`src/rtl/teclado_matriz.sv`:
```
// Matrix keypad scanner: one-cold column drive, per-frame classification of
// closed keys, and a frame-rate debounce FSM that accepts one key at a time.
module teclado_matriz #(
  parameter int N_FILAS    = 4,
  parameter int N_COLS     = 4,
  parameter int DWELL      = 4,
  parameter int DEB_FRAMES = 3,
  localparam int CODE_W    = ($clog2(N_FILAS * N_COLS) < 1) ? 1 : $clog2(N_FILAS * N_COLS)
) (
  input  logic                clk,
  input  logic                rst_n,
  input  logic [N_FILAS-1:0]  filas,
  output logic [N_COLS-1:0]   columnas,
  output logic [CODE_W-1:0]   tecla,
  output logic                tecla_valida,
  output logic                tecla_activa,
  output logic                multi_err
);

  localparam int COL_W = (N_COLS > 1) ? $clog2(N_COLS) : 1;
  localparam int DW_W  = ($clog2(DWELL) < 1) ? 1 : $clog2(DWELL);
  localparam int CNT_W = ($clog2(DEB_FRAMES + 1) < 1) ? 1 : $clog2(DEB_FRAMES + 1);

  typedef enum logic [1:0] {IDLE, PRESS_DEB, HELD, REL_DEB} state_t;

  // Closed-key counts only need to distinguish 0, 1 and "2 or more".
  function automatic logic [1:0] sat_add2(input logic [1:0] a, input logic [1:0] b);
    logic [2:0] s;
    s = {1'b0, a} + {1'b0, b};
    return (s > 3'd2) ? 2'd2 : s[1:0];
  endfunction

  logic [COL_W-1:0]  col_p0;
  logic [DW_W-1:0]   dcnt_p0;
  logic [1:0]        acc_hits_p0;
  logic [CODE_W-1:0] acc_code_p0;

  logic              sample, last_col, frame_end;
  logic [1:0]        col_hits, frame_hits;
  logic [CODE_W-1:0] col_code, frame_code;
  logic              f_none, f_single, f_multi;

  state_t            state, state_n;
  logic [CNT_W-1:0]  cnt, cnt_n, cnt_inc;
  logic [CODE_W-1:0] cand, cand_n;
  logic              deb_done, accept;

  assign sample    = (dcnt_p0 == DW_W'(DWELL - 1));
  assign last_col  = (col_p0 == COL_W'(N_COLS - 1));
  assign frame_end = sample && last_col;
  assign columnas  = ~(N_COLS'(1) << col_p0);

  // Stage p0: scan position and classification of the column being sampled
  always_comb begin
    col_hits = 2'd0;
    col_code = '0;
    for (int r = 0; r < N_FILAS; r++) begin
      if (!filas[r]) begin
        col_hits = sat_add2(col_hits, 2'd1);
        col_code = CODE_W'(int'(col_p0) * N_FILAS + r);
      end
    end
  end

  assign frame_hits = sat_add2(acc_hits_p0, col_hits);
  assign frame_code = (col_hits == 2'd1) ? col_code : acc_code_p0;
  assign f_none     = frame_end && (frame_hits == 2'd0);
  assign f_single   = frame_end && (frame_hits == 2'd1);
  assign f_multi    = frame_end && (frame_hits == 2'd2);

  always_ff @(posedge clk) begin
    if (!rst_n) begin
      col_p0      <= '0;
      dcnt_p0     <= '0;
      acc_hits_p0 <= 2'd0;
      acc_code_p0 <= '0;
    end else if (sample) begin
      dcnt_p0 <= '0;
      if (last_col) begin
        col_p0      <= '0;
        acc_hits_p0 <= 2'd0;
        acc_code_p0 <= '0;
      end else begin
        col_p0      <= col_p0 + COL_W'(1);
        acc_hits_p0 <= frame_hits;
        acc_code_p0 <= frame_code;
      end
    end else begin
      dcnt_p0 <= dcnt_p0 + DW_W'(1);
    end
  end

  // Stage p1: debounce FSM, advanced only at frame end
  assign cnt_inc  = cnt + CNT_W'(1);
  assign deb_done = (cnt_inc == CNT_W'(DEB_FRAMES));

  always_comb begin
    state_n = state;
    cnt_n   = cnt;
    cand_n  = cand;
    accept  = 1'b0;
    if (frame_end) begin
      case (state)
        IDLE: begin
          if (f_single) begin
            cand_n = frame_code;
            if (DEB_FRAMES == 1) begin
              accept  = 1'b1;
              state_n = HELD;
              cnt_n   = '0;
            end else begin
              state_n = PRESS_DEB;
              cnt_n   = CNT_W'(1);
            end
          end
        end
        PRESS_DEB: begin
          if (f_single) begin
            if (frame_code == cand) begin
              if (deb_done) begin
                accept  = 1'b1;
                state_n = HELD;
                cnt_n   = '0;
              end else begin
                cnt_n = cnt_inc;
              end
            end else begin
              cand_n = frame_code;
              cnt_n  = CNT_W'(1);
            end
          end else begin
            state_n = IDLE;
            cnt_n   = '0;
          end
        end
        HELD: begin
          if (f_none) begin
            if (DEB_FRAMES == 1) begin
              state_n = IDLE;
              cnt_n   = '0;
            end else begin
              state_n = REL_DEB;
              cnt_n   = CNT_W'(1);
            end
          end
        end
        REL_DEB: begin
          if (f_none) begin
            if (deb_done) begin
              state_n = IDLE;
              cnt_n   = '0;
            end else begin
              cnt_n = cnt_inc;
            end
          end else begin
            state_n = HELD;
            cnt_n   = '0;
          end
        end
        default: begin
          state_n = IDLE;
          cnt_n   = '0;
        end
      endcase
    end
  end

  always_ff @(posedge clk) begin
    if (!rst_n) begin
      state        <= IDLE;
      cnt          <= '0;
      cand         <= '0;
      tecla        <= '0;
      tecla_valida <= 1'b0;
      multi_err    <= 1'b0;
    end else begin
      state        <= state_n;
      cnt          <= cnt_n;
      cand         <= cand_n;
      tecla_valida <= accept;
      multi_err    <= f_multi;
      if (accept) tecla <= frame_code;
    end
  end

  always_comb begin
    tecla_activa = (state == HELD) || (state == REL_DEB);
  end

endmodule

```
`config.mk`:
```
export PLATFORM = asap7
export DESIGN_NAME = teclado_matriz
export DESIGN_NICKNAME = d
export VERILOG_FILES = /design/src/rtl/teclado_matriz.sv
export SDC_FILE = /design/constraint.sdc
export NUM_CORES = 1
export LEC_CHECK = 0
export BUFFER_PORTS_ARGS = -buffer_cell BUFx4_ASAP7_75t_R
export CAP_MARGIN = 20
export CORE_MARGIN = 1
export CORE_UTILIZATION = 55
export CORNER = WC
export DETAILED_ROUTE_END_ITERATION = 7
export PLACE_DENSITY = 0.84
export RECOVER_POWER = 50
export REMOVE_ABC_BUFFERS = 1
export SKIP_CTS_REPAIR_TIMING = 1
export SYNTH_ARGS = -nofsm -noshare
export SYNTH_HDL_FRONTEND = slang
export SYNTH_SLANG_ARGS = --single-unit
```
`constraint.sdc`:
```
# times in ps, capacitances in fF
create_clock -name clk -period 730 [get_ports clk]
set_clock_uncertainty 15 [all_clocks]
set_input_delay 109.5 -clock clk [delete_from_list [all_inputs] [get_ports clk]]
set_output_delay 109.5 -clock clk [all_outputs]
set_load 2 [all_outputs]
```
==> impl_metrics.tcl, run 1 <==
set metrics [dict create \
    rows 23 \
    outcome "complete, no violations" \
    cp.required_ps 767 \
    drtAntennaViolNets 0 \
    vias 1606 \
    ys_warn_count 1 \
    diodes 0 \
    fin_crit_ps 515.6 \
    syn-cell-area_um2 21.94 \
    cap_viol_max_count 0 \
    gp_congestion 0.4882 \
    fillCellCount 201 \
    cts.sinks 24 \
    cp-end-kind "flop" \
    avgSynthCellArea_um2 0.1180 \
    p_total_mw 0.05492 \
    area_growth_pct 7.043 \
    worst_slew_pin_slew_ps 89.79 \
    synthFlopType "DFFHQNx1" \
    finalMaxSlewViolations 0 \
    crit_top_cell "OA211x2" \
    cts_root_buf "BUFx2" \
    cp_cell_sequence "BUFx4 -> XOR2x1 -> OA211x2 -> OA21x2 -> AO21x1 -> OA211x2 -> NAND2x2 -> AO221x1 -> AND4x1" \
    synth_cell_types 32 \
    clk_latency_ps 75 \
    clockBufferDepth 2 \
    grt_overflow 0 \
    min_path_type "input port to flop" \
    ioPinCount 17 \
    port_buffers 16 \
    max_stage_delay_ps 65 \
    async_reset_ff_frac 0 \
    arrival_ps 552 \
    routed_wl_um 386 \
    grt_pass1_vias 1501 \
    rsz0062_at_grt "false" \
    numCtsBuffers 3 \
    path_depth 9 \
    fin_setup_tns_ps 0 \
    clkSlewWorstSetupHoldPaths_ps 66 \
    setup_viol 0 \
    die_x_um 8.316 \
    synth_seq_cells 24 \
    grt_use_total 0.07179 \
    min_period_over_period 0.7063 \
    drt_drc_violations_left 0 \
    detail_route.wl_per_cell_um 1.671 \
    grt_pass1_wl_um 640 \
    drt_first_pass_iters 3 \
    setup.worst_path.start_class "input port" \
    peakVddDrop_uv 926.0 \
    p_leak_nw 313.7 \
    start_util 0.5641 \
    finalHoldViolCount 0 \
    die_h_um 8.316 \
    syn_inst 186 \
    vias_per_cell 6.952 \
    cts-htree-levels 1 \
    maxClockFrequency_mhz 1940 \
    core_area_um2 38.90 \
    fin_area_um2 23.49 \
    dpl_cell_area_um2 23.15 \
    multi_input_area_um2 12.07 \
    nets 192 \
    seq_area_um2 6.998 \
    cp_slowest_cell "OA211x2" \
    crit_family "compound AO/OA/AOI/OAI gates" \
    hpwl_um 300.3 \
    critPathBufInv 1 \
    tritoncts "built" \
    p_per_area_nw_per_um2 2338 \
    yosysSeqAreaShare 0.3189 \
    path_class "input port to flop" \
    relSlewSlack 0.7194 \
    r2r_cells 8 \
    grt_max_degree 26 \
    first_iter_violations 18 \
    cp_max_fo 8 \
    min_path_cells 2 \
    dieArea_um2 69.16 \
    drive_above_1_share 0.3243 \
]
==> cell families after synthesis <==
family / count (synthesis) / share of synthesized area
AOI/OAI and AO/OA: 45 / 0.2379
xor gates and xnor gates: 4 / 0.03056
adders and majority gates: 1 / 0.005980
buffers and inverters: 46 / 0.1309
DFF: 24 / 0.3189
and+or+nand+nor: 66 / 0.2757
==> cells in the final DEF, fill, tap and decap left out, types with 8 or more instances in the layout <==
cell,n
INVx1,24
DFFHQNx1,24
BUFx4,16
NAND2x1,13
OA211x2,13
OR3x1,11
OA21x2,9
AND3x1,8
NOR2x1,8
==> area by class of cell <==
class	instances	area share
Inverter	25	0.04718
Clock buffer	4	0.01428
Sequential cell	24	0.2980
Multi-Input combinational cell	116	0.5140
Timing Repair Buffer	16	0.06952
Tap cell	46	0.05711
==> registers in the layout, summed over array words and instances, names as in the netlist <==
register and flops:
col_p0 2, cnt 2, tecla 4, cand 4, dcnt_p0 2, state 2
multi_err 1, tecla_valida 1, acc_hits_p0 2, acc_code_p0 4
==> metal layers <==
| metal | wire length [um] | vias up | track usage |
|---|---|---|---|
| M1 | - | 631 | - |
| M2 | 140 | 887 | 0.1440 |
| M3 | 205 | 79 | 0.1618 |
| M4 | 32 | 9 | 0.02927 |
| M5 | 8 | 0 | 0.01025 |
| M6 | 0 | 0 | 0 |
| M7 | 0 | - | 0 |
==> where the power goes <==
part,switching (mW),internal (mW),leakage (nW)
Clock,0.00932,0.00526,4.71
Sequential,0.000598,0.0310,61.0
Combinational,0.00453,0.00387,248
Total,0.0145,0.0401,314
==> through the flow <==
stage | utilization | hold WS [ps] | instances | setup slack, ps
CTS | 0.6038 | 73.48 | 231 | 216.8
detailed placement | 0.5952 | 92.70 | 227 | 135.8
global route | 0.6038 | 71.53 | 231 | 204.0
finish | 0.6038 | 73.69 | 231 | 214.4
global placement | 0.5952 | 89.59 | 227 | 145.5
floorplan | - | 87.90 | 165 | 214.2
==> synthesized netlist by cell type (all sizes together), types with 3 or more instances <==
cell type | instances | area [um2]
XOR2 | 3 | 0.4957
AND2 | 7 | 0.6124
NOR2 | 8 | 0.6998
OAI21 | 4 | 0.4666
INV | 25 | 1.108
DFFHQN | 24 | 6.998
AND3 | 8 | 0.6998
NAND2 | 14 | 1.283
AO21 | 6 | 0.5249
OR3 | 11 | 0.9623
BUF | 21 | 1.764
OR2 | 5 | 0.4374
OA211 | 13 | 1.516
AO32 | 5 | 0.5832
OR4 | 7 | 0.7144
OA21 | 9 | 0.9185
AND4 | 4 | 0.4082
==> path summary, 6_finish.rpt <==
path	startpoint	end	slack, ps
max	filas[2]	cnt[0]	214
min	rst_n	col_p0[1]	74
max reg2reg	acc_code_p0[1]	cnt[0]	218
min reg2reg	acc_code_p0[2]	acc_code_p0[2]	93
(Power assumes the default switching activity.)
==> run 2, diff against run 1 <==
- ABC_AREA: unset -> 1
- PLACE_DENSITY: 0.84 -> 0.83
- clock period: 730 -> 490 ps (I/O delays scaled with it)
==> run 2 against run 1 <==
Compared with the run above:
- combinational power rose to 2.6 times the previous value
- sequential share of layout area down 6.0 points
- core utilization increased by 8.4 points
- critical path type is now flop to flop
- critical endpoint is now state[1]
- count of clock-buffer cells in the layout decreased by 1
- largest power group unchanged
- register-to-register slack worse by 190 ps
- hold slack worse by 45 ps
- global-route usage about the same
- synthesized cell count is 7.0% higher
- largest cell class unchanged
- synthesized area up 9.7%
- clock power up 39%
- first-iteration DRC count stayed put
- final cell count is 26% higher
==> impl_metrics.tcl, run 2 <==
set metrics [dict create \
    outcome "complete, no violations" \
    path_class "flop to flop" \
    drt_drc_violations_left 0 \
    final_cell_mix "BUFx2, INVx1, AOI21x1" \
    syn-cell-area_um2 24.07 \
    synth_xor_xnor_area_share 0.006663 \
    clk_latency_ps 76 \
    synth_most_common_cell "INVx1" \
    clkSlewWorstSetupHoldPaths_ps 70 \
    setup.worst_path.start_class "flop" \
    vias_per_cell 6.027 \
    fin_crit_ps 467.1 \
    min_period_over_period 0.9532 \
    crit_start "col_p0[1]" \
    wl_m2_um 153 \
    multi_input_area_um2 14.71 \
    core_area_um2 42.69 \
    drt_first_pass_iters 2 \
    hold_ws_ps 28.21 \
    hpwl_um 344.1 \
    cp-end-kind "flop" \
    tritoncts "built" \
    cts.sinks 24 \
    start_util 0.5639 \
    relSlewSlack 0.6026 \
    avgSynthCellArea_um2 0.1210 \
    fin_setup_tns_ps 0 \
    numCtsBuffers 3 \
    p_total_mw 0.09009 \
    netlist.area_leader.share 0.2907 \
    die_x_um 8.615 \
    area_growth_pct 22.05 \
    setup_viol 0 \
    p_per_area_nw_per_um2 3066 \
    p_leak_nw 370.3 \
    peakVddDrop_uv 1058 \
    async_reset_ff_frac 0 \
    first_iter_violations 18 \
    rsz0062_at_grt "false" \
    nets 251 \
    cap_viol_max_count 0 \
    synth_top_cell_by_area "DFFHQNx1" \
    synth_fa_ha_area_frac 0 \
    yosysSeqAreaShare 0.2907 \
    grt_max_degree 15 \
    grt_pass1_wl_um 711 \
    min_from "rst_n" \
    dpl.cell_count 288 \
    ioPinCount 17 \
    dieArea_um2 74.22 \
    final_common_cell "BUFx2" \
    finalHoldViolCount 0 \
    maxClockFrequency_mhz 2141 \
    synth_compound_area_frac 0.2871 \
    largestRegisters "acc_code_p0: 4 flops, cand: 4 flops, tecla: 4 flops" \
    synthFlopType "DFFHQNx1" \
    ys_warn_count 1 \
    rows 24 \
    synthTopCellsByArea "DFFHQNx1, AOI21x1, OAI21x1" \
    gp_congestion 0.4859 \
    grt_pass1_vias 1702 \
    cts-htree-levels 1 \
    reg2reg_slack_ps 23 \
    synth_common_cells "INVx1, AOI21x1, DFFHQNx1" \
    finalMaxSlewViolations 0 \
    worst_slew_pin_slew_ps 127.2 \
    synth_simple_gate_area_frac 0.3198 \
    die_h_um 8.615 \
    synth_cell_types 25 \
    timing.rr.start "col_p0[1]" \
    diodes 0 \
    grt_use_total 0.07195 \
    grt_overflow 0 \
    routed_wl_um 398 \
    stdcell_count 292 \
    vias 1760 \
    seq_area_um2 6.998 \
    dr_wl_m4_um 21 \
    port_buffers 16 \
    cts_root_buf "BUFx2" \
    cp.required_ps 528 \
    synth_seq_cells 24 \
    synth_comb_area_leader "simple AND/OR/NAND/NOR gates" \
    drtAntennaViolNets 0 \
    min_path_type "input port to flop" \
    drive_above_1_share 0.3279 \
    route.m3.wl_um 210 \
    syn_inst 199 \
    arrival_ps 505 \
    cp_max_fo 4 \
    detail_route.wl_per_cell_um 1.363 \
    clockBufferDepth 2 \
    fillCellCount 226 \
]
-- run 2: metrics by stage --
step / setup slack [ps] / instance area [um2] / util
2_1_floorplan: -32.66 / 23.49 / -
3_3_place_gp: -27.04 / 29.13 / 0.6824
3_5_place_dp: -38.34 / 29.13 / 0.6824
4_1_cts: 19.07 / 29.42 / 0.6892
5_1_grt: 2.567 / 29.38 / 0.6882
6_report: 22.93 / 29.38 / 0.6882
-- run 2: layout make-up --
| class | instances | area share |
|---|---|---|
| multi-input cells | 131 | 0.5007 |
| clock inverters | 1 | 0.002481 |
| well taps | 48 | 0.04764 |
| inverters | 36 | 0.05906 |
| repair buffers | 49 | 0.1444 |
| flip-flops and latches | 24 | 0.2382 |
| clock buffers | 3 | 0.007444 |
-- run 2: per-layer routing --
metal / GRT usage / part of all wire / vias up
M1: - / - / 732
M2: 0.1575 / 0.38 / 940
M3: 0.1565 / 0.53 / 72
M4: 0.007680 / 0.053 / 16
M5: 0.02299 / 0.030 / 0
M6: 0 / 0 / 0
M7: 0 / 0 / -
-- run 2: critical path, stage by stage (launching register included) --
cell	delay, ps
DFFHQNx1	101
INVx2	28
NAND2x1	25
NOR2x1	33
INVx1	28
NOR2x1	38
AOI21x1	23
NOR2x1	36
INVx1	36
AOI21x1	35
OAI21x1	24
AOI21x1	20
-- run 2: logic make-up (layout without fill, tap and decap cells) --
logic type,after synthesis,after routing
compound gates,60,60
xor+xnor,1,1
buf+inv,44,89
flops,24,24
simple gates,70,70
-- run 2: path summary, 6_finish.rpt --
kind | to | cells past startpoint
worst min-delay path | col_p0[1] | 2
worst min register to register | tecla[3] | 3
worst max register to register | state[1] | 11
worst max-delay path | state[1] | 11
-- run 2: report_power, final --
part / internal, mW / switching, mW / leakage (nW)
Clock: 0.00572 / 0.0145 / 3.89
Sequential: 0.0465 / 0.000526 / 61.1
Combinational: 0.00934 / 0.0131 / 305
==> run 3, diff against run 2 <==
- CORE_UTILIZATION: 55 -> 59
- PLACE_DENSITY: 0.83 -> 0.88
==> run 3 against run 2 <==
Compared with the run above:
- die area down 5.2%
- setup slack worse by 3.7 ps
- non-clock buffer count down 1
- critical path type is now input port to flop
- core utilization up 5.7 points
- count of clock-buffer cells in the layout unchanged
- critical path depth up 2
- sequential power about the same
- global-route usage up 0.69 points
- largest power group unchanged
==> impl_metrics.tcl, run 3 (synthesized netlist as in run 2, its figures left out) <==
set metrics [dict create \
    outcome "complete, no violations" \
    grt_pass1_vias 1719 \
    cp.required_ps 524 \
    final_cell_mix "BUFx2, INVx1, AOI21x1" \
    detail_route.wl_per_cell_um 1.413 \
    r2r_cells 11 \
    dpl_cell_area_um2 29.17 \
    swShare 0.2991 \
    crit_top_cell "AOI21x1" \
    timing.rr.start "dcnt_p0[0]" \
    routed_wl_um 407 \
    hpwl_um 344.7 \
    dieArea_um2 70.34 \
    min_from "rst_n" \
    gp_congestion 0.5057 \
    start_util 0.6135 \
    final_common_cell "BUFx2" \
    fin_crit_ps 470.8 \
    area_growth_pct 21.50 \
    rows 23 \
    finalMaxSlewViolations 0 \
    die_x_um 8.387 \
    worst_slew_pin_slew_ps 181.2 \
    cap_viol_max_count 0 \
    cp_cell_sequence "BUFx4 -> NAND2x1 -> INVx3 -> NAND2x2 -> BUFx2 -> AOI21x1 -> NAND2x1 -> NOR2x1 -> NAND3x1 -> NOR2x1 -> AOI21x1 -> OAI21x1 -> AOI21x1" \
    p_leak_nw 371.8 \
    rsz0062_at_grt "false" \
    cts-htree-levels 1 \
    drive_above_1_share 0.3182 \
    max_stage_delay_ps 54 \
    nets 250 \
    die_h_um 8.387 \
    min_period_over_period 0.9608 \
    path_class "input port to flop" \
    crit_family "simple AND/OR/NAND/NOR gates" \
    clk_latency_ps 71 \
    wl_m2_um 153 \
    route.m3.wl_um 219 \
    peakVddDrop_uv 1278 \
    ioPinCount 17 \
    cp-end-kind "flop" \
    min_path_type "input port to flop" \
    dpl.cell_count 285 \
    grt_overflow 0 \
    cp_max_fo 7 \
    tritoncts "built" \
    clkSlewWorstSetupHoldPaths_ps 59 \
    fin_area_um2 29.25 \
    min_to "state[0]" \
    grt_use_total 0.07881 \
    internal-power_mw 0.06085 \
    setup.worst_path.start_class "input port" \
    min_path_cells 3 \
    critPathBufInv 3 \
    vias_per_cell 6.014 \
    grt_max_degree 15 \
    vias 1732 \
    grt_pass1_wl_um 713 \
    p_per_area_nw_per_um2 2987 \
    place_ws_ps -20.43 \
    sequentialPowerShare 0.538 \
    port_buffers 16 \
    drt_first_pass_iters 2 \
    arrival_ps 505 \
    r2r-end "state[1]" \
    largestRegisters "acc_code_p0: 4 flops, cand: 4 flops, tecla: 4 flops" \
    first_iter_violations 6 \
    cts.sinks 24 \
    diodes 0 \
    relSlewSlack 0.4337 \
    clockBufferDepth 2 \
    setup_viol 0 \
    cp_slowest_cell "BUFx2" \
    core_area_um2 39.23 \
    finalHoldViolCount 0 \
    maxClockFrequency_mhz 2124 \
    dr_wl_m4_um 25 \
    numCtsBuffers 3 \
    power_switching_mw 0.02613 \
    drt_drc_violations_left 0 \
    worst_slack_ps 19.22 \
    drtAntennaViolNets 0 \
    stdcell_count 288 \
    cts_root_buf "BUFx2" \
    p_clk_frac 0.199 \
    reg2reg_slack_ps 26 \
    comb_power_share 0.262 \
]
-- run 3: cell types whose count changed in the layout (fill, tap and decap cells not counted), sizes merged --
cell	before	now
BUF	52	51
INV	37	36
-- run 3: stage by stage --
stage	util	hold WS [ps]	total power [mW]	TNS, ps
final	0.7454	34.64	0.08735	0
after global routing	0.7454	30.97	0.09006	0
after CTS	0.7492	33.04	0.08823	0
after detailed placement	0.7436	78.90	0.07222	-193.0
after global placement	0.7436	78.15	0.07193	-149.4
after floorplan	-	59.04	0.06339	-264.0
-- run 3: final cells by class --
cell class	count	area (um2)
clock buffer	3	0.2187
tap	46	1.341
inverter	36	1.720
fill	218	9.987
multi-input combinational	131	14.71
sequential	24	6.998
timing repair buffer	48	4.257
-- run 3: worst min-delay path, stage by stage --
cell and delay (ps):
BUFx4 48, OAI21x1 16, AOI21x1 12
-- run 3: worst max-delay path by stage --
stage / from / endpoint / slack (ps) / cells after the start
2_1_floorplan: filas[1] / cand[0] / -33 / 11
3_3_place_gp: filas[1] / state[1] / -20 / 14
3_5_place_dp: filas[1] / cand[1] / -20 / 13
4_1_cts: dcnt_p0[0] / state[1] / 26 / 11
5_1_grt: dcnt_p0[0] / state[1] / 1 / 11
6_report: filas[1] / state[1] / 19 / 13
-- run 3: power by group through the flow --
stage                     combinational [mW]  clock (mW)  sequential [mW]
after floorplan                       0.0143           0           0.0491
after global placement                0.0229           0           0.0490
after detailed placement              0.0232           0           0.0490
after CTS                             0.0233      0.0179           0.0470
after global routing                  0.0240      0.0189           0.0471
final                                 0.0229      0.0174           0.0470
-- run 3: routing by layer --
metal	vias to the layer above	global-route usage	part of all wire
M2	930	0.1689	0.38
M6	0	0	0
M7	-	0	0
M1	729	-	-
M3	62	0.1766	0.54
M5	0	0.01575	0.020
M4	11	0.01861	0.061
